===== src/rtl/if_pkg.sv =====
// Shared types and constants for the instruction-fetch stage.
// Capacity (outstanding fetches + buffered instructions) is 2 when IF_PREFETCH_EN is defined, else 1.
package if_pkg;

  typedef enum logic [1:0] {
    IDLE,
    FETCH,
    WAIT,
    DRAIN
  } if_state_e;

  localparam int INSTR_W = 32;
  localparam int PC_STEP = 4;
  localparam logic [INSTR_W-1:0] NOP_INSTR = 32'h0000_0000;

`ifdef IF_PREFETCH_EN
  localparam int CAPACITY = 2;
`else
  localparam int CAPACITY = 1;
`endif

  // Wide enough to count 0..CAPACITY.
  localparam int CNT_W = 2;

endpackage


===== src/rtl/if_buffer.sv =====
// Tagged instruction FIFO (depth 1 or 2) plus the in-order address tag queue of granted fetches.
// A flush empties both; the head entry is presented to decode through a valid/ready port.
module if_buffer
  import if_pkg::*;
#(
  parameter int ADDR_W = 32,
  parameter int DEPTH  = CAPACITY
) (
  input  logic               i_clk,
  input  logic               i_rst,
  input  logic               i_flush,
  input  logic               i_tag_push,
  input  logic [ADDR_W-1:0]  i_tag_addr,
  input  logic               i_rsp_valid,
  input  logic [INSTR_W-1:0] i_rsp_data,
  output logic               o_valid,
  input  logic               i_ready,
  output logic [INSTR_W-1:0] o_instr,
  output logic [ADDR_W-1:0]  o_pc,
  output logic [CNT_W-1:0]   o_count
);

  typedef struct packed {
    logic [INSTR_W-1:0] instr;
    logic [ADDR_W-1:0]  pc;
  } entry_t;

  entry_t            r_ent [DEPTH];
  logic [ADDR_W-1:0] r_tag [DEPTH];
  logic [CNT_W-1:0]  r_cnt;
  logic [CNT_W-1:0]  r_tag_cnt;

  logic             w_pop;
  logic [CNT_W-1:0] w_wr_idx;
  logic [CNT_W-1:0] w_tag_idx;

  assign w_pop     = o_valid && i_ready;
  assign w_wr_idx  = r_cnt - CNT_W'(w_pop);
  assign w_tag_idx = r_tag_cnt - CNT_W'(i_rsp_valid);

  assign o_valid = (r_cnt != '0);
  assign o_count = r_cnt;
  assign o_instr = o_valid ? r_ent[0].instr : NOP_INSTR;
  assign o_pc    = o_valid ? r_ent[0].pc : '0;

  always_ff @(posedge i_clk) begin
    if (i_rst || i_flush) begin
      r_cnt     <= '0;
      r_tag_cnt <= '0;
    end else begin
      r_cnt     <= r_cnt + CNT_W'(i_rsp_valid) - CNT_W'(w_pop);
      r_tag_cnt <= r_tag_cnt + CNT_W'(i_tag_push) - CNT_W'(i_rsp_valid);
    end
  end

  // NOTE: payload storage carries no reset; the counters alone define validity and the outputs are masked while empty.
  always_ff @(posedge i_clk) begin
    if (w_pop) begin
      for (int i = 0; i < DEPTH - 1; i++) r_ent[i] <= r_ent[i+1];
    end
    if (i_rsp_valid) begin
      for (int i = 0; i < DEPTH; i++) begin
        if (i == int'(w_wr_idx)) r_ent[i] <= '{instr: i_rsp_data, pc: r_tag[0]};
      end
      for (int i = 0; i < DEPTH - 1; i++) r_tag[i] <= r_tag[i+1];
    end
    if (i_tag_push) begin
      for (int i = 0; i < DEPTH; i++) begin
        if (i == int'(w_tag_idx)) r_tag[i] <= i_tag_addr;
      end
    end
  end

endmodule


===== src/rtl/if_stage.sv =====
// Instruction-fetch stage: drives the PC register, issues in-order memory fetches and hands
// tagged instructions to decode; a redirect discards all in-flight work. Prefetch via IF_PREFETCH_EN.
module if_stage
  import if_pkg::*;
#(
  parameter int                ADDR_W   = 32,
  parameter logic [ADDR_W-1:0] RESET_PC = 32'h0000_0000
) (
  input  logic               i_clk,
  input  logic               i_rst,
  input  logic [ADDR_W-1:0]  i_pc_cur,
  output logic               o_pc_enable,
  output logic [ADDR_W-1:0]  o_pc_input,
  output logic               o_imem_req,
  output logic [ADDR_W-1:0]  o_imem_addr,
  input  logic               i_imem_gnt,
  input  logic               i_imem_rvalid,
  input  logic [INSTR_W-1:0] i_imem_rdata,
  input  logic               i_redirect_valid,
  input  logic [ADDR_W-1:0]  i_redirect_pc,
  output logic               o_id_valid,
  input  logic               i_id_ready,
  output logic [INSTR_W-1:0] o_id_instr,
  output logic [ADDR_W-1:0]  o_id_pc
);

  if_state_e        r_state;
  logic [CNT_W-1:0] r_outstanding;

  logic [CNT_W-1:0] w_buf_count;
  logic [CNT_W-1:0] w_outstanding_nxt;
  logic             w_handshake;
  logic             w_slot_free;
  logic             w_grant;
  logic             w_rsp;
  logic             w_capture;

  assign w_handshake = o_id_valid && i_id_ready;
  assign w_slot_free = ((r_outstanding + w_buf_count) < CNT_W'(CAPACITY)) || w_handshake;

  assign o_imem_req  = !i_rst && (r_state == FETCH) && !i_redirect_valid && w_slot_free;
  assign o_imem_addr = i_pc_cur;
  assign w_grant     = o_imem_req && i_imem_gnt;

  // Responses seen in DRAIN or in a redirect cycle belong to the discarded stream.
  assign w_rsp     = i_imem_rvalid && (r_outstanding != '0);
  assign w_capture = w_rsp && (r_state != DRAIN) && !i_redirect_valid;

  assign w_outstanding_nxt = r_outstanding + CNT_W'(w_grant) - CNT_W'(w_rsp);

  assign o_pc_enable = !i_rst && (i_redirect_valid || w_grant);

  // NOTE: every always_comb output gets a default before any branch so no latch is inferred.
  always_comb begin
    o_pc_input = i_pc_cur + ADDR_W'(PC_STEP);
    if (i_rst) begin
      o_pc_input = RESET_PC;
    end else if (i_redirect_valid) begin
      o_pc_input = {i_redirect_pc[ADDR_W-1:2], 2'b00};
    end
  end

  // In DRAIN the outstanding counter doubles as the drop counter.
  always_ff @(posedge i_clk) begin
    if (i_rst) begin
      r_state       <= IDLE;
      r_outstanding <= '0;
    end else begin
      r_outstanding <= w_outstanding_nxt;
      if (i_redirect_valid) begin
        r_state <= (w_outstanding_nxt != '0) ? DRAIN : FETCH;
      end else begin
        case (r_state)
          IDLE:        r_state <= FETCH;
          FETCH, WAIT: r_state <= (w_outstanding_nxt == CNT_W'(CAPACITY)) ? WAIT : FETCH;
          DRAIN:       if (w_outstanding_nxt == '0) r_state <= FETCH;
          default:     r_state <= IDLE;
        endcase
      end
    end
  end

  if_buffer #(
    .ADDR_W (ADDR_W),
    .DEPTH  (CAPACITY)
  ) u_buffer (
    .i_clk       (i_clk),
    .i_rst       (i_rst),
    .i_flush     (i_redirect_valid),
    .i_tag_push  (w_grant),
    .i_tag_addr  (i_pc_cur),
    .i_rsp_valid (w_capture),
    .i_rsp_data  (i_imem_rdata),
    .o_valid     (o_id_valid),
    .i_ready     (i_id_ready),
    .o_instr     (o_id_instr),
    .o_pc        (o_id_pc),
    .o_count     (w_buf_count)
  );

endmodule


===== config.mk =====
export PLATFORM = ihp-sg13g2
export DESIGN_NAME = if_stage
export DESIGN_NICKNAME = d
export VERILOG_FILES = /design/src/rtl/if_pkg.sv /design/src/rtl/if_buffer.sv /design/src/rtl/if_stage.sv
export SDC_FILE = /design/constraint.sdc
export NUM_CORES = 1
export LEC_CHECK = 0
export BUFFER_PORTS_ARGS = -buffer_cell sg13g2_buf_2
export CORE_MARGIN = 20
export CORE_UTILIZATION = 52
export DETAILED_ROUTE_END_ITERATION = 8
export GPL_TIMING_DRIVEN = 0
export PLACE_DENSITY = 0.83
export SYNTH_ARGS = -nofsm -noshare
export SYNTH_HDL_FRONTEND = slang
export SYNTH_SLANG_ARGS = --single-unit

===== constraint.sdc =====
create_clock -name i_clk -period 1.7 [get_ports i_clk]
set_clock_uncertainty 0.15 [all_clocks]
set_input_delay 0.085 -clock i_clk [delete_from_list [all_inputs] [get_ports i_clk]]
set_output_delay 0.085 -clock i_clk [all_outputs]
set_load 0.05 [all_outputs]

===== ihp-sg13g2_excerpts/config.mk =====
# From ihp-sg13g2/config.mk (excerpt)
# A value set with ?= is a default, which the design's own settings replace.
export DONT_USE_CELLS += \
sg13g2_lgcp_1 \
sg13g2_sighold \
sg13g2_slgcp_1 \
sg13g2_dfrbp_2
export MIN_ROUTING_LAYER    ?= Metal2
export MAX_ROUTING_LAYER    ?= Metal5

===== ihp-sg13g2_excerpts/tech.lef =====
# From ihp-sg13g2/lef/sg13g2_tech.lef (excerpt)
LAYER Metal1
  TYPE ROUTING ;
  DIRECTION HORIZONTAL ;
  PITCH 0.42 ;
  WIDTH 0.16 ;
END Metal1
LAYER Metal2
  TYPE ROUTING ;
  DIRECTION VERTICAL ;
  PITCH 0.48 ;
  WIDTH 0.20 ;
END Metal2
LAYER Metal3
  TYPE ROUTING ;
  DIRECTION HORIZONTAL ;
  PITCH 0.42 ;
  WIDTH 0.20 ;
END Metal3
LAYER Metal4
  TYPE ROUTING ;
  DIRECTION VERTICAL ;
  PITCH 0.48 ;
  WIDTH 0.20 ;
END Metal4
LAYER Metal5
  TYPE ROUTING ;
  DIRECTION HORIZONTAL ;
  PITCH 0.42 ;
  WIDTH 0.20 ;
END Metal5
# From ihp-sg13g2/lef/sg13g2_stdcell.lef (excerpt)
SITE CoreSite
  CLASS CORE ;
  SIZE 0.48 BY 3.78 ;
END CoreSite

===== ihp-sg13g2_excerpts/setRC.tcl =====
# From ihp-sg13g2/setRC.tcl (excerpt)
# Resistance in kohm and capacitance in pF, per um of wire. Final timing uses extracted values instead.
set_layer_rc -layer Metal2 -resistance 2.53519E-03 -capacitance 1.69121E-04
set_layer_rc -layer Metal3 -resistance 1.54329E-03 -capacitance 1.82832E-04
set_layer_rc -layer Metal4 -resistance 6.31424E-04 -capacitance 1.66454E-04
set_layer_rc -layer Metal5 -resistance 6.84051E-04 -capacitance 8.57431E-05
set_wire_rc -signal -resistance 2.07259E-03 -capacitance 1.73072E-04
set_wire_rc -clock -resistance 2.48603E-03 -capacitance 1.44812E-04

===== ihp-sg13g2_excerpts/cells.lib =====
/* Excerpt of the cell library that the flow read, with its values unchanged. Cells: for some kinds
   of gate, the type with the most instances after synthesis (run 1). It also covers part of the
   worst setup path after synthesis (run 1). Some of that path's arcs have their delay table, in
   full. Of an arc's conditions, only those that set its delay on the path are kept. The other
   tables are samples, cut to their first index points. Everything else is left out. */
/* ihp-sg13g2/lib/sg13g2_stdcell_typ_1p20V_25C.lib */
library (sg13g2_stdcell_typ_1p20V_25C) {
  delay_model : table_lookup;
  capacitive_load_unit (1,pf);
  leakage_power_unit : "1pW";
  time_unit : "1ns";
  voltage_unit : "1V";
  nom_temperature : 25;
  nom_voltage : 1.2;
  operating_conditions (sg13g2_stdcell_typ_1p20V_25C) {
    process : 1;
    temperature : 25;
    voltage : 1.2;
  }
  lu_table_template (TIMING_DELAY_7x7ds1) {
    variable_1 : input_net_transition;
    variable_2 : total_output_net_capacitance;
  }
  power_lut_template (passive_POWER_7x1ds1) {
    variable_1 : input_transition_time;
  }
  cell (sg13g2_a21o_1) {
    area : 12.7008;
    pin (X) {
      direction : "output";
      function : "((A1*A2)+B1)";
      max_capacitance : 0.3;
      timing () {
        related_pin : "A2";
        timing_sense : positive_unate;
        timing_type : combinational;
        when : "!B1";
        cell_fall (TIMING_DELAY_7x7ds1) {
          index_1 ("0.0186, 0.0966, 0.174, 0.3294, 0.6408, 1.263, 2.5074");
          index_2 ("0.001, 0.0234, 0.039, 0.0648, 0.108, 0.18, 0.3");
          values ( \
            "0.100553, 0.165033, 0.201213, 0.259171, 0.355489, 0.515701, 0.782203", \
            "0.131804, 0.196942, 0.23306, 0.291116, 0.387456, 0.548023, 0.814058", \
            "0.153553, 0.220067, 0.256482, 0.31468, 0.411171, 0.57123, 0.837844", \
            "0.18601, 0.25557, 0.292401, 0.350942, 0.447564, 0.607951, 0.87445", \
            "0.229472, 0.306266, 0.343796, 0.40263, 0.499519, 0.660145, 0.926723", \
            "0.282862, 0.371853, 0.412092, 0.472445, 0.56862, 0.728643, 0.996356", \
            "0.351107, 0.459021, 0.503041, 0.567354, 0.664991, 0.826321, 1.09324" \
          );
        }
      }
    }
    pin (A1) {
      direction : "input";
      capacitance : 0.00271758;
      rise_capacitance : 0.00270998;
      fall_capacitance : 0.00272519;
    }
    pin (A2) {
      direction : "input";
      capacitance : 0.00280734;
      rise_capacitance : 0.00285139;
      fall_capacitance : 0.00276328;
    }
    pin (B1) {
      direction : "input";
      capacitance : 0.00263163;
      rise_capacitance : 0.00269596;
      fall_capacitance : 0.00256731;
    }
  }
  cell (sg13g2_and2_1) {
    area : 9.072;
    cell_leakage_power : 137.61;
    pin (X) {
      direction : "output";
      function : "(A*B)";
      max_capacitance : 0.3;
    }
    pin (A) {
      direction : "input";
      capacitance : 0.00254256;
      rise_capacitance : 0.00254437;
      fall_capacitance : 0.00254074;
    }
    pin (B) {
      direction : "input";
      capacitance : 0.00253612;
      rise_capacitance : 0.0025895;
      fall_capacitance : 0.00248274;
    }
  }
  cell (sg13g2_dfrbpq_1) {
    area : 48.9888;
    cell_leakage_power : 510.516;
    pin (Q) {
      direction : "output";
      function : "IQ";
      max_capacitance : 0.3;
    }
    pin (CLK) {
      direction : "input";
      capacitance : 0.00276968;
      rise_capacitance : 0.00296935;
      fall_capacitance : 0.00253673;
      internal_power () {
        rise_power (passive_POWER_7x1ds1) {
          index_1 ("0.0186, 0.0966, 0.174");
          values ( \
            "0.0110468, 0.0106605, 0.0106869" \
          );
        }
      }
    }
    pin (D) {
      direction : "input";
      capacitance : 0.00141962;
      rise_capacitance : 0.00140953;
      fall_capacitance : 0.00142972;
    }
    pin (RESET_B) {
      direction : "input";
      capacitance : 0.00508666;
      rise_capacitance : 0.00509659;
      fall_capacitance : 0.00507838;
    }
    ff (IQ,IQN) {
      clear : "RESET_B'";
      clocked_on : "CLK";
      next_state : "D";
    }
  }
  cell (sg13g2_mux2_1) {
    area : 18.144;
    cell_leakage_power : 246.339;
    pin (X) {
      direction : "output";
      function : "(!S*A0)+(S*A1)";
      max_capacitance : 0.3;
    }
    pin (A0) {
      direction : "input";
      capacitance : 0.00278055;
      rise_capacitance : 0.00282301;
      fall_capacitance : 0.00273808;
    }
    pin (A1) {
      direction : "input";
      capacitance : 0.00288461;
      rise_capacitance : 0.0029269;
      fall_capacitance : 0.00284232;
    }
    pin (S) {
      direction : "input";
      capacitance : 0.00505031;
      rise_capacitance : 0.00509659;
      fall_capacitance : 0.00500403;
    }
  }
  cell (sg13g2_xnor2_1) {
    area : 14.5152;
    pin (Y) {
      direction : "output";
      function : "!(A^B)";
      max_capacitance : 0.3;
      timing () {
        related_pin : "A";
        timing_sense : positive_unate;
        timing_type : combinational;
        when : "B";
        cell_rise (TIMING_DELAY_7x7ds1) {
          index_1 ("0.0186, 0.0966, 0.174, 0.3294, 0.6408, 1.263, 2.5074");
          index_2 ("0.001, 0.0234, 0.039, 0.0648, 0.108, 0.18, 0.3");
          values ( \
            "0.0729248, 0.140903, 0.184162, 0.255574, 0.375121, 0.574498, 0.906366", \
            "0.10391, 0.172873, 0.216345, 0.287862, 0.407449, 0.606753, 0.939012", \
            "0.125105, 0.195179, 0.238819, 0.31038, 0.43007, 0.62939, 0.961544", \
            "0.155739, 0.228027, 0.271689, 0.343391, 0.463161, 0.66248, 0.994477", \
            "0.198068, 0.277419, 0.320882, 0.392566, 0.512153, 0.711541, 1.04369", \
            "0.25358, 0.345386, 0.390384, 0.462101, 0.581458, 0.78095, 1.11214", \
            "0.325783, 0.438232, 0.486742, 0.560578, 0.68154, 0.882217, 1.21422" \
          );
        }
      }
    }
    pin (A) {
      direction : "input";
      capacitance : 0.00562179;
      rise_capacitance : 0.00565498;
      fall_capacitance : 0.0055886;
    }
    pin (B) {
      direction : "input";
      capacitance : 0.00508831;
      rise_capacitance : 0.00510961;
      fall_capacitance : 0.00506701;
    }
  }
}

=== Cells and area after synthesis (run 1), for the excerpt's cell types ===
{| class="wikitable"
|+ Cells by type
! cell type !! count !! area of all instances (um^2)
|-
| dfrbpq_1 || 104 || 5094.8
|-
| mux2_1 || 98 || 1778.1
|-
| and2_1 || 80 || 725.8
|-
| xnor2_1 || 27 || 391.9
|-
| a21o_1 || 1 || 12.7
|-
| types not in the excerpt (33) || 278 || 2703.4
|-
| all cells || 588 || 10706.7
|}

=== Cell delays on the worst setup path before layout (run 1) ===
Ideal clock, no wire load.

* Path kind: register to register
* Clock arrival at the launching flip-flop: 0.0000 ns

{| class="wikitable"
|+ Arcs
! cell type !! timing arc !! edge in and out !! input transition (ns) !! load capacitance (pF) !! arc delay (ns)
|-
| dfrbpq_1 || CLK -> Q || rise -> rise || 0.0000 || 0.0173 || 0.1948
|-
| buf_16 || A -> X || rise -> rise || 0.0798 || 0.0252 || 0.0904
|-
| xnor2_1 || A -> Y || rise -> rise || 0.0232 || 0.0030 || 0.0810
|-
| a221oi_1 || A2 -> Y || rise -> fall || 0.0632 || 0.0143 || 0.1350
|-
| a21o_1 || A2 -> X || fall -> fall || 0.1290 || 0.0084 || 0.1627
|-
| buf_8 || A -> X || fall -> fall || 0.0443 || 0.0355 || 0.0875
|-
| nor3_2 || B -> Y || fall -> rise || 0.0296 || 0.0363 || 0.2264
|-
| buf_8 || A -> X || rise -> rise || 0.2605 || 0.0510 || 0.1591
|-
| mux2_1 || S -> X || rise -> fall || 0.0484 || 0.0014 || 0.1526
|}

* Arrival: 1.2895 ns
* Required time: 1.4283 ns
* Path slack: 0.1388 ns

==> impl_metrics.yaml, run 1 <==
run_status:
  run_status: "complete, but fails checks"
  failed_checks: "negative hold slack, max-fanout violations"
yosys:
  syn_inst: 588
  synth_area_mm2: 0.01071
  synth_comb_area_leader: "multiplexers"
  synthTopCellsByArea: "dfrbpq_1 48%, mux2_1 17%, and2_1 6.8%, buf_1 3.9%, xnor2_1 3.7%"
  yosysTopAreaCellShare_pct: 47.59
  yosys_warnings: 1
  synthMuxAreaShare_pct: 17.54
  synthSimpleGateAreaFrac_pct: 16.25
  post_synth.cell_area_avg_um2: 18.21
  synth_compound_gate_area_share_pct: 5.778
  synth-seq-area-share_pct: 47.59
  synth_xor_xnor_area_share_pct: 4.474
  yosysTopAreaCell: "dfrbpq_1"
  ys_ff_latch: 104
  synth_cell_types: 38
timing:
  worst_slack_ns: 0.06475
  min_period_over_period_pct: 96.19
  final-setup-viol-count: 0
  max_freq_ghz: 0.6115
  slew_violations: 0
  drv_fanout: 1
  worst_slew_pin_slew_ns: 0.2764
  period_minus_slack_ns: 1.635
  holdWs_ns: -0.02377
  final.setup.tns_ns: 0
  slew_headroom_pct: 88.98
  hold_viol: 1
min_path:
  min_path_type: "in2reg"
  holdPathStages: 3
  min_from: "i_redirect_valid"
  hold_path_end: "u_buffer.o_count[1]"
global_routing:
  grt_usage_pct: 10.97
  gr-total-overflow: 0
  grt.metal3_usage_pct: 16.17
  use_metal4_pct: 0.1876
  top_usage_layer: "Metal2"
  antenna_found_initial: 0
  grt_pass1_wl_um: 41570
  use_metal2_pct: 29.04
  grt_pass1_vias: 5754
  grt_max_degree: 17
final_layout:
  mostFrequentLayoutCells: "229 x buf_2, 104 x tiehi, 102 x dfrbpq_1"
  syn_to_final_growth_pct: 48.75
  drive_gt1_share_pct: 29.02
  postLayoutCoreUtil_pct: 79.61
  multi_input_area_mm2: 0.004745
  final_common_cell: "buf_2"
  final_cells: 1044
  nets: 1140
  num_antenna_cells: 0
  postLayoutCellArea_mm2: 0.01593
  regArea_mm2: 0.005098
  fill_cells: 780
route:
  wl_per_cell_um: 27.31
  postRouteAntennaNets: 0
  viasPerCell: 5.302
  drt_iter0_drc: 310
  vias: 5535
  drc_errors: 0
  dr.pass1.iters: 5
  drt-total-wl_um: 28510
setup_path:
  crit_required_ns: 1.72
  crit_path_end_kind: "flip-flop"
  r2r_slack_ns: 0.06
  path_class: "reg2reg"
  cp_max_fo: 8
  r2r_cells: 11
  crit_path_start_kind: "flip-flop"
  worstPathArrival_ns: 1.65
  r2r_end: "u_buffer.r_tag[0][9]"
  worstReg2RegStart: "r_outstanding[1]"
power_and_ir_drop:
  vdd_drop_max_mv: 6.986
  p_leak_nw: 404.5
  p_total_mw: 7.258
  p_per_area_mw_per_mm2: 455.7
clock_network:
  htree_levels: 4
  cts_made_buffers: 17
  clk_latency_ns: 0.29
  clk_path_buf_depth: 2
  cts.sinks: 104
  cts_tree: "done"
  path_clk_slew_ns: 0.03
  clock-root-buffer: "buf_8"
placement:
  gp_congestion: 0.6027
  dpl-instance-area_mm2: 0.01368
  dp.final_hpwl_um: 20630
  port_buffers: 221
  pre_cts_slack_ns: -0.4985
  dp_cells: 943
die:
  io_pins: 233
  num_rows: 37
  start_util_pct: 53.52
  tapCellCount: 0
  core_area_mm2: 0.02001
  fp.dieArea_mm2: 0.03367
  die_w_um: 183.5
  die_h_um: 183.5
job:
  timing.max_cap.violations: 0
-- worst max-delay path by stage --
stage,startpoint,endpoint,cells after the start
finish,r_outstanding[1],u_buffer.r_tag[0][9],11
detailed placement,r_outstanding[0],u_buffer.r_tag[0][9],10
floorplan,u_buffer.o_count[1],u_buffer.r_tag[0][25],8
global route,r_outstanding[1],u_buffer.r_tag[0][9],11
CTS,r_state[1],u_buffer.r_ent[0][16],10
global placement,u_buffer.o_count[1],u_buffer.r_tag[0][9],8
-- worst max-delay path: stages (launching register included) --
cell,delay (ns)
dfrbpq_2,0.19
buf_8,0.07
buf_8,0.07
and2_1,0.09
a221oi_1,0.09
a21o_1,0.16
buf_8,0.09
nor3_2,0.14
buf_2,0.13
buf_8,0.08
buf_8,0.08
mux2_1,0.16
-- synth_stat cells, drive strengths merged --
library cell	instances
inv	10
a21o	1
or2	4
nor2	17
nand3	12
a221oi	3
o21ai	25
nand3b	1
and2	80
nand4	8
nand2	25
tiehi	1
nor3	8
nor4	14
a21oi	34
or3	2
a22oi	2
mux2	103
and4	3
nor2b	7
xnor2	27
nand2b	4
buf	83
xor2	6
dfrbpq	104
and3	3
or4	1
-- power breakdown --
part	internal (mW)	switching (mW)
clock	1.42	0.728
sequential	3.99	0.174
combinational	0.508	0.434
total	5.92	1.33
-- logic make-up (layout without fill, tap and decap cells) --
| logic type | after synthesis | count (layout) |
|---|---|---|
| AOI/OAI and AO/OA | 65 | 65 |
| xor gates and xnor gates | 33 | 33 |
| buffers and inverters | 93 | 446 |
| DFF | 104 | 104 |
| muxes | 103 | 103 |
| other | 1 | 104 |
| and+or+nand+nor | 189 | 189 |
-- area by class of cell --
class / instances / share of cell area [%]
clock buffers: 17 / 4.705
multi-input cells: 390 / 29.79
plain buffers: 81 / 5.161
clock inverters: 8 / 0.2734
repair buffers: 330 / 22.98
inverters: 10 / 0.3418
tie cells: 104 / 4.739
flip-flops and latches: 104 / 32.01
-- sequential cells by signal, summed over array words and instances, names as in the netlist --
register,cells
u_buffer.r_ent,64
r_state,2
r_outstanding,2
u_buffer.r_tag_cnt,2
u_buffer.r_tag,32
u_buffer.o_count,2
-- metal layers --
| metal | part of all wire [%] | wire, µm | vias up |
|---|---|---|---|
| Metal2 | 55 | 15660 | 2508 |
| Metal4 | 3.6 | 1038 | 0 |
| Metal1 | - | - | 2852 |
| Metal3 | 41 | 11820 | 175 |
| Metal5 | 0 | 0 | - |
-- timing repair --
item	in CTS	in global routing
hold buffers	69	0
gates cloned	0	0
resized for setup	36	24
setup buffers	6	4
pin swaps	4	7
endpoints found under the setup margin	133	101
hold endpoints to repair	67	0
Note: power is estimated with default switching activity, not from simulation.
==> run 2: changes to the inputs <==
ABC_AREA = 1   (was not set)
CORE_UTILIZATION = 50   (was 52)
CTS_CLUSTER_SIZE = 5   (was not set)
PLACE_DENSITY = 0.82   (was 0.83)
==> impl_metrics.yaml, run 2 <==
timing:
  min_period_over_period_pct: 147.6
  holdWs_ns: 0.04953
  worst_slew_pin_slew_ns: 0.2786
  rsz0062_at_grt: "yes"
  drv_fanout: 1
  max_freq_ghz: 0.3985
  final-setup-viol-count: 18
  final.setup.tns_ns: -7.588
  slew_headroom_pct: 88.89
  period_minus_slack_ns: 2.509
  worst_slack_ns: -0.8092
  slew_violations: 0
  hold_viol: 0
final_layout:
  num_antenna_cells: 0
  largestRegisters: "u_buffer.r_ent x64, u_buffer.r_tag x32"
  mostFrequentLayoutCells: "216 x buf_2, 104 x tiehi, 101 x dfrbpq_1"
  final_common_cell: "buf_2"
  postLayoutCellArea_mm2: 0.01577
  largest_register_ff_count: 64
  top_register: "u_buffer.r_ent"
  drive_gt1_share_pct: 30.73
  syn_to_final_growth_pct: 61.37
  nets: 1157
route:
  wl_metal2_um: 16460
  drt-total-wl_um: 29690
  viasPerCell: 5.203
  drc_errors: 0
  wl_per_cell_um: 27.98
  top_layer: "Metal5"
  wl_metal3_um: 11940
  drt_iter0_drc: 311
  wl_metal4_um: 1280
  vias: 5520
  postRouteAntennaNets: 0
  dr.pass1.iters: 4
min_path:
  min_from: "i_imem_gnt"
  hold_path_end: "u_buffer.r_tag_cnt[0]"
  holdPathStages: 6
  min_path_type: "in2reg"
setup_path:
  cp_slowest_cell: "nand4_1"
  crit_path_end_kind: "output port"
  cp_slowest_stage_delay_ns: 0.19
  cp_common_cell: "nor3_2"
  worstReg2RegStart: "u_buffer.o_count[1]"
  path_cells: "buf_16, nand3_1, nor3_2, nand4_1, nor3_2, nand4_1, buf_2, nor3_2, nand4_1, nor3_2, nand4_1, buf_4, nor3_2, nand3_1, buf_1, nand2_2, a22oi_1, buf_8"
  path_class: "in2out"
  r2r_slack_ns: -0.03
  worstPathArrival_ns: 2.27
  crit_buf_inv: 5
  crit_required_ns: 1.46
  crit_path_start_kind: "input port"
  r2r_cells: 13
  cp_max_fo: 4
  path_delay_family: "simple AND/OR/NAND/NOR gates"
  r2r_end: "r_state[1]"
yosys:
  synth_most_common_cell: "dfrbpq_1"
  yosys-top-cells-count: "104 x dfrbpq_1, 71 x mux2_1, 66 x nor2b_1, 64 x o21ai_1, 62 x buf_1"
  yosysTopAreaCell: "dfrbpq_1"
  yosysTopAreaCellShare_pct: 52.13
  synth_cell_types: 26
  ys_ff_latch: 104
  post_synth.cell_area_avg_um2: 17.24
  synth_area_mm2: 0.009774
  syn_inst: 567
  synth-seq-area-share_pct: 52.13
  synth_ff_type: "dfrbpq_1"
  yosys_warnings: 1
  synthTopCellsByArea: "dfrbpq_1 52%, mux2_1 13%, nor2b_1 6.1%, o21ai_1 5.9%, buf_1 4.6%"
power_and_ir_drop:
  vdd_drop_max_mv: 5.071
  p_leak_nw: 359.8
  p_per_area_mw_per_mm2: 615.6
clock_network:
  path_clk_slew_ns: 0.03
  cts.sinks: 104
  htree_levels: 4
  clock-root-buffer: "buf_8"
  cts_made_buffers: 17
  cts_tree: "done"
  clk_path_buf_depth: 2
  clk_latency_ns: 0.29
placement:
  gp_congestion: 0.5914
  pre_cts_slack_ns: -1.613
  port_buffers: 229
  dpl-instance-area_mm2: 0.01290
  dp.final_hpwl_um: 20490
run_status:
  failed_checks: "max-fanout violations, negative setup slack"
  run_status: "complete, but fails checks"
die:
  core_area_mm2: 0.01894
  tapCellCount: 0
  io_pins: 233
  die_h_um: 179.8
  die_w_um: 179.8
  start_util_pct: 51.60
  num_rows: 36
  fp.dieArea_mm2: 0.03233
job:
  timing.max_cap.violations: 0
global_routing:
  gr-total-overflow: 0
  antenna_found_initial: 0
  grt_pass1_vias: 5477
  grt_usage_pct: 11.61
  grt_pass1_wl_um: 41100
  grt_max_degree: 17
[run 2: cell count changes after synthesis, moves of 11 or more]
cell	change
and2_1	-77
o21ai_1	+39
inv_1	+30
mux2_1	-27
nor4_1	-13
nand2_1	+27
nor2b_1	+60
buf_2	-11
[run 2: per-stage QoR]
stage / instances / util (%) / power (mW)
final: 1061 / 83.27 / 9.710
after global routing: 1061 / 83.27 / 10.06
after CTS: 1041 / 80.65 / 9.502
after detailed placement: 928 / 68.09 / 7.191
after global placement: 899 / 66.98 / 7.076
after floorplan: 670 / - / 6.622
[run 2: cell type report]
cell class | instances | area, µm²
Multi-Input combinational cell | 359 | 4150
Sequential cell | 104 | 5100
Timing Repair Buffer | 367 | 4248
Inverter | 40 | 221.4
Buffer | 62 | 506.2
Clock buffer | 17 | 749.3
Fill cell | 661 | 3170
Tie cell | 104 | 754.8
Clock inverter | 8 | 43.55
[run 2: repair_timing]
item,in CTS,in global routing
endpoints found under the setup margin,139,134
endpoints found under the hold margin,68,1
gates resized for setup,61,62
setup buffers,39,28
pin swaps,17,31
hold buffers,66,1
[run 2: worst max path at each step]
stage,start,to,slack (ns),cells after the start
5_1_grt,i_pc_cur[4],o_pc_input[30],-0.94,18
4_1_cts,i_pc_cur[2],o_pc_input[30],-0.84,18
6_report,i_pc_cur[4],o_pc_input[30],-0.81,18
3_3_place_gp,i_pc_cur[2],o_pc_input[29],-1.57,16
2_1_floorplan,i_pc_cur[4],o_pc_input[30],-0.95,14
3_5_place_dp,i_pc_cur[2],o_pc_input[29],-1.61,16
[run 2: logic make-up (layout without fill, tap and decap cells)]
group / count (synthesis) / after routing / share of synthesized area (%)
AO/OA/AOI/OAI: 105 / 105 / 9.819
flip-flops: 104 / 104 / 52.13
XOR/XNOR: 23 / 23 / 3.416
multiplexers: 72 / 72 / 13.38
AND/OR/NAND/NOR: 159 / 159 / 14.20
other: 1 / 104 / 0.07425
buffers and inverters: 103 / 494 / 6.980
[run 2: worst min-delay path, delay by kind of cell]
family / cells / cell delay (ns)
buffers and inverters: 2 / 0.10
and+or+nand+nor: 4 / 0.27
[run 2: report_power, final]
part | switching [mW] | total [mW] | internal (mW)
registers | 0.365 | 5.17 | 4.81
clock network | 0.717 | 2.14 | 1.42
logic | 1.04 | 2.40 | 1.35
[run 2: routing by layer]
layer   up-vias  GRT usage (%)
Metal2     2549          31.15
Metal1     2809              -
Metal3      160          16.52
Metal4        2         0.5099
Metal5        -              0
==> run 3: changes to the inputs <==
PLACE_DENSITY = 0.84   (was 0.82)
==> impl_metrics.yaml, run 3 (same netlist as run 2, synthesis figures left out) <==
run_status:
  run_status: "complete, but fails checks"
  failed_checks: "max-fanout violations, negative setup slack"
global_routing:
  grt_pass1_vias: 5726
  gr-total-overflow: 0
  grt_max_degree: 17
  grt_pass1_wl_um: 44410
  antenna_found_initial: 0
  grt_usage_pct: 12.72
setup_path:
  crit_path_start_kind: "input port"
  crit_required_ns: 1.46
  crit_path_end_kind: "output port"
  crit_buf_inv: 6
  path_class: "in2out"
  cp_max_fo: 4
  cp_slowest_stage_delay_ns: 0.16
  worstPathArrival_ns: 2.23
  cp_slowest_cell: "nand4_1"
  path_delay_family: "simple AND/OR/NAND/NOR gates"
  path_cells: "buf_16, nand3_1, nor3_2, nand4_1, buf_2, nor3_2, buf_1, nand4_1, nor3_2, nand4_1, nor3_2, nand4_1, buf_4, nor3_2, buf_1, nand4_1, nand2_1, nor2b_2, nor2b_2, buf_8"
final_layout:
  nets: 1162
  largestRegisters: "u_buffer.r_ent x64, u_buffer.r_tag x32"
  largest_register_ff_count: 64
  final_common_cell: "buf_2"
  num_antenna_cells: 0
  postLayoutCoreUtil_pct: 85.13
  mostFrequentLayoutCells: "214 x buf_2, 104 x tiehi, 101 x buf_1, 101 x dfrbpq_1, 71 x mux2_1"
  top_register: "u_buffer.r_ent"
  drive_gt1_share_pct: 31.71
  postLayoutCellArea_mm2: 0.01613
  fill_cells: 619
  syn_to_final_growth_pct: 64.99
power_and_ir_drop:
  pwr-share-seq_pct: 52.5
  intPower_mw: 7.646
  power_switching_share_pct: 22.81
  pwr-share-clk_pct: 22.0
  p_total_mw: 9.906
  p_leak_nw: 351.3
  power_frac_comb_pct: 25.5
  p_per_area_mw_per_mm2: 614.3
  p_switching_mw: 2.260
  vdd_drop_max_mv: 6.551
clock_network:
  htree_levels: 4
  path_clk_slew_ns: 0.03
  clk_latency_ns: 0.29
  clock-root-buffer: "buf_8"
  cts_tree: "done"
  cts.sinks: 104
  cts_made_buffers: 17
  clk_path_buf_depth: 2
timing:
  worst_slack_ns: -0.7642
  worst_slew_pin_slew_ns: 0.2927
  slew_violations: 0
  final-setup-viol-count: 31
  hold_viol: 0
  min_period_over_period_pct: 145.0
  slew_headroom_pct: 88.32
  final.setup.tns_ns: -6.928
  period_minus_slack_ns: 2.464
  rsz0062_at_grt: "yes"
  max_freq_ghz: 0.4058
  drv_fanout: 1
route:
  wl_metal2_um: 17740
  wl_metal3_um: 12020
  viasPerCell: 5.624
  postRouteAntennaNets: 0
  wl_per_cell_um: 30.32
  dr.pass1.iters: 5
  drc_errors: 0
  top_layer: "Metal5"
  drt_iter0_drc: 546
  drt-total-wl_um: 32320
  vias: 5995
  wl_metal4_um: 2552
placement:
  dp.final_hpwl_um: 20430
  port_buffers: 229
  dpl-instance-area_mm2: 0.01290
  gp_congestion: 0.5907
die:
  fp.dieArea_mm2: 0.03233
  die_h_um: 179.8
  start_util_pct: 51.60
  core_area_mm2: 0.01894
  num_rows: 36
  io_pins: 233
  tapCellCount: 0
  die_w_um: 179.8
job:
  timing.max_cap.violations: 0
min_path:
  min_path_type: "in2reg"
-- run 3: cell count changes in the layout (fill, tap and decap cells not counted), sizes merged --
cell / previous run / this run
dlygate4sd3: 67 / 64
dlygate4sd2: 0 / 2
buf: 379 / 385
-- run 3: through the flow --
| step | cells | hold slack, ns | worst slack [ns] |
|---|---|---|---|
| floorplan | 670 | 0.05742 | -0.9512 |
| global placement | 899 | 0.1276 | -1.540 |
| detailed placement | 928 | 0.1297 | -1.597 |
| CTS | 1070 | 0.02206 | -0.7331 |
| global route | 1066 | 0.04640 | -0.9527 |
| finish | 1066 | 0.01936 | -0.7642 |
-- run 3: path summary, 6_finish.rpt --
| path | startpoint | endpoint | slack, ns | depth (start not counted) |
|---|---|---|---|---|
| max | i_pc_cur[2] | o_pc_input[31] | -0.76 | 20 |
| min | i_pc_cur[2] | u_buffer.r_tag[0][2] | 0.02 | 3 |
| max reg2reg | u_buffer.o_count[1] | r_state[1] | -0.16 | 15 |
| min reg2reg | u_buffer.r_tag[0][30] | u_buffer.r_tag[0][30] | 0.14 | 2 |
-- run 3: cell type report --
cell class / count / area, µm² / area share [%]
timing repair buffer: 371 / 4458 / 27.64
clock buffer: 17 / 749.3 / 4.647
inverter: 40 / 232.2 / 1.440
sequential: 104 / 5100 / 31.63
multi-input combinational: 359 / 4189 / 25.98
buffer: 63 / 598.8 / 3.713
tie: 104 / 754.8 / 4.680
clock inverter: 8 / 43.55 / 0.2700
-- run 3: repair_timing --
| item | in CTS | in global routing |
|---|---|---|
| setup buffers | 58 | 30 |
| hold endpoints to repair | 68 | 0 |
| resized for setup | 75 | 76 |
| endpoints found under the setup margin | 140 | 147 |
| pin swaps | 15 | 30 |
| hold buffers | 66 | 0 |
-- run 3: routing by layer --
metal	up-vias	track usage, %
Metal5	-	0
Metal4	2	1.275
Metal3	336	16.62
Metal2	2831	35.34
Metal1	2826	-
-- run 3: power groups by stage --
stage | logic, mW | clock network, mW | registers [mW]
after floorplan | 1.57 | 0 | 5.05
after global placement | 1.94 | 0 | 5.13
after detailed placement | 2.01 | 0 | 5.18
after CTS | 2.20 | 2.18 | 5.16
after global routing | 2.67 | 2.27 | 5.28
final | 2.53 | 2.17 | 5.20
-- run 3: worst reg2reg max path, delay by kind of cell (launching register included) --
family	cells	stage delay (ns)
buf+inv	5	0.42
simple gates	5	0.40
xor+xnor	2	0.30
compound gates	3	0.25
flops	1	0.21
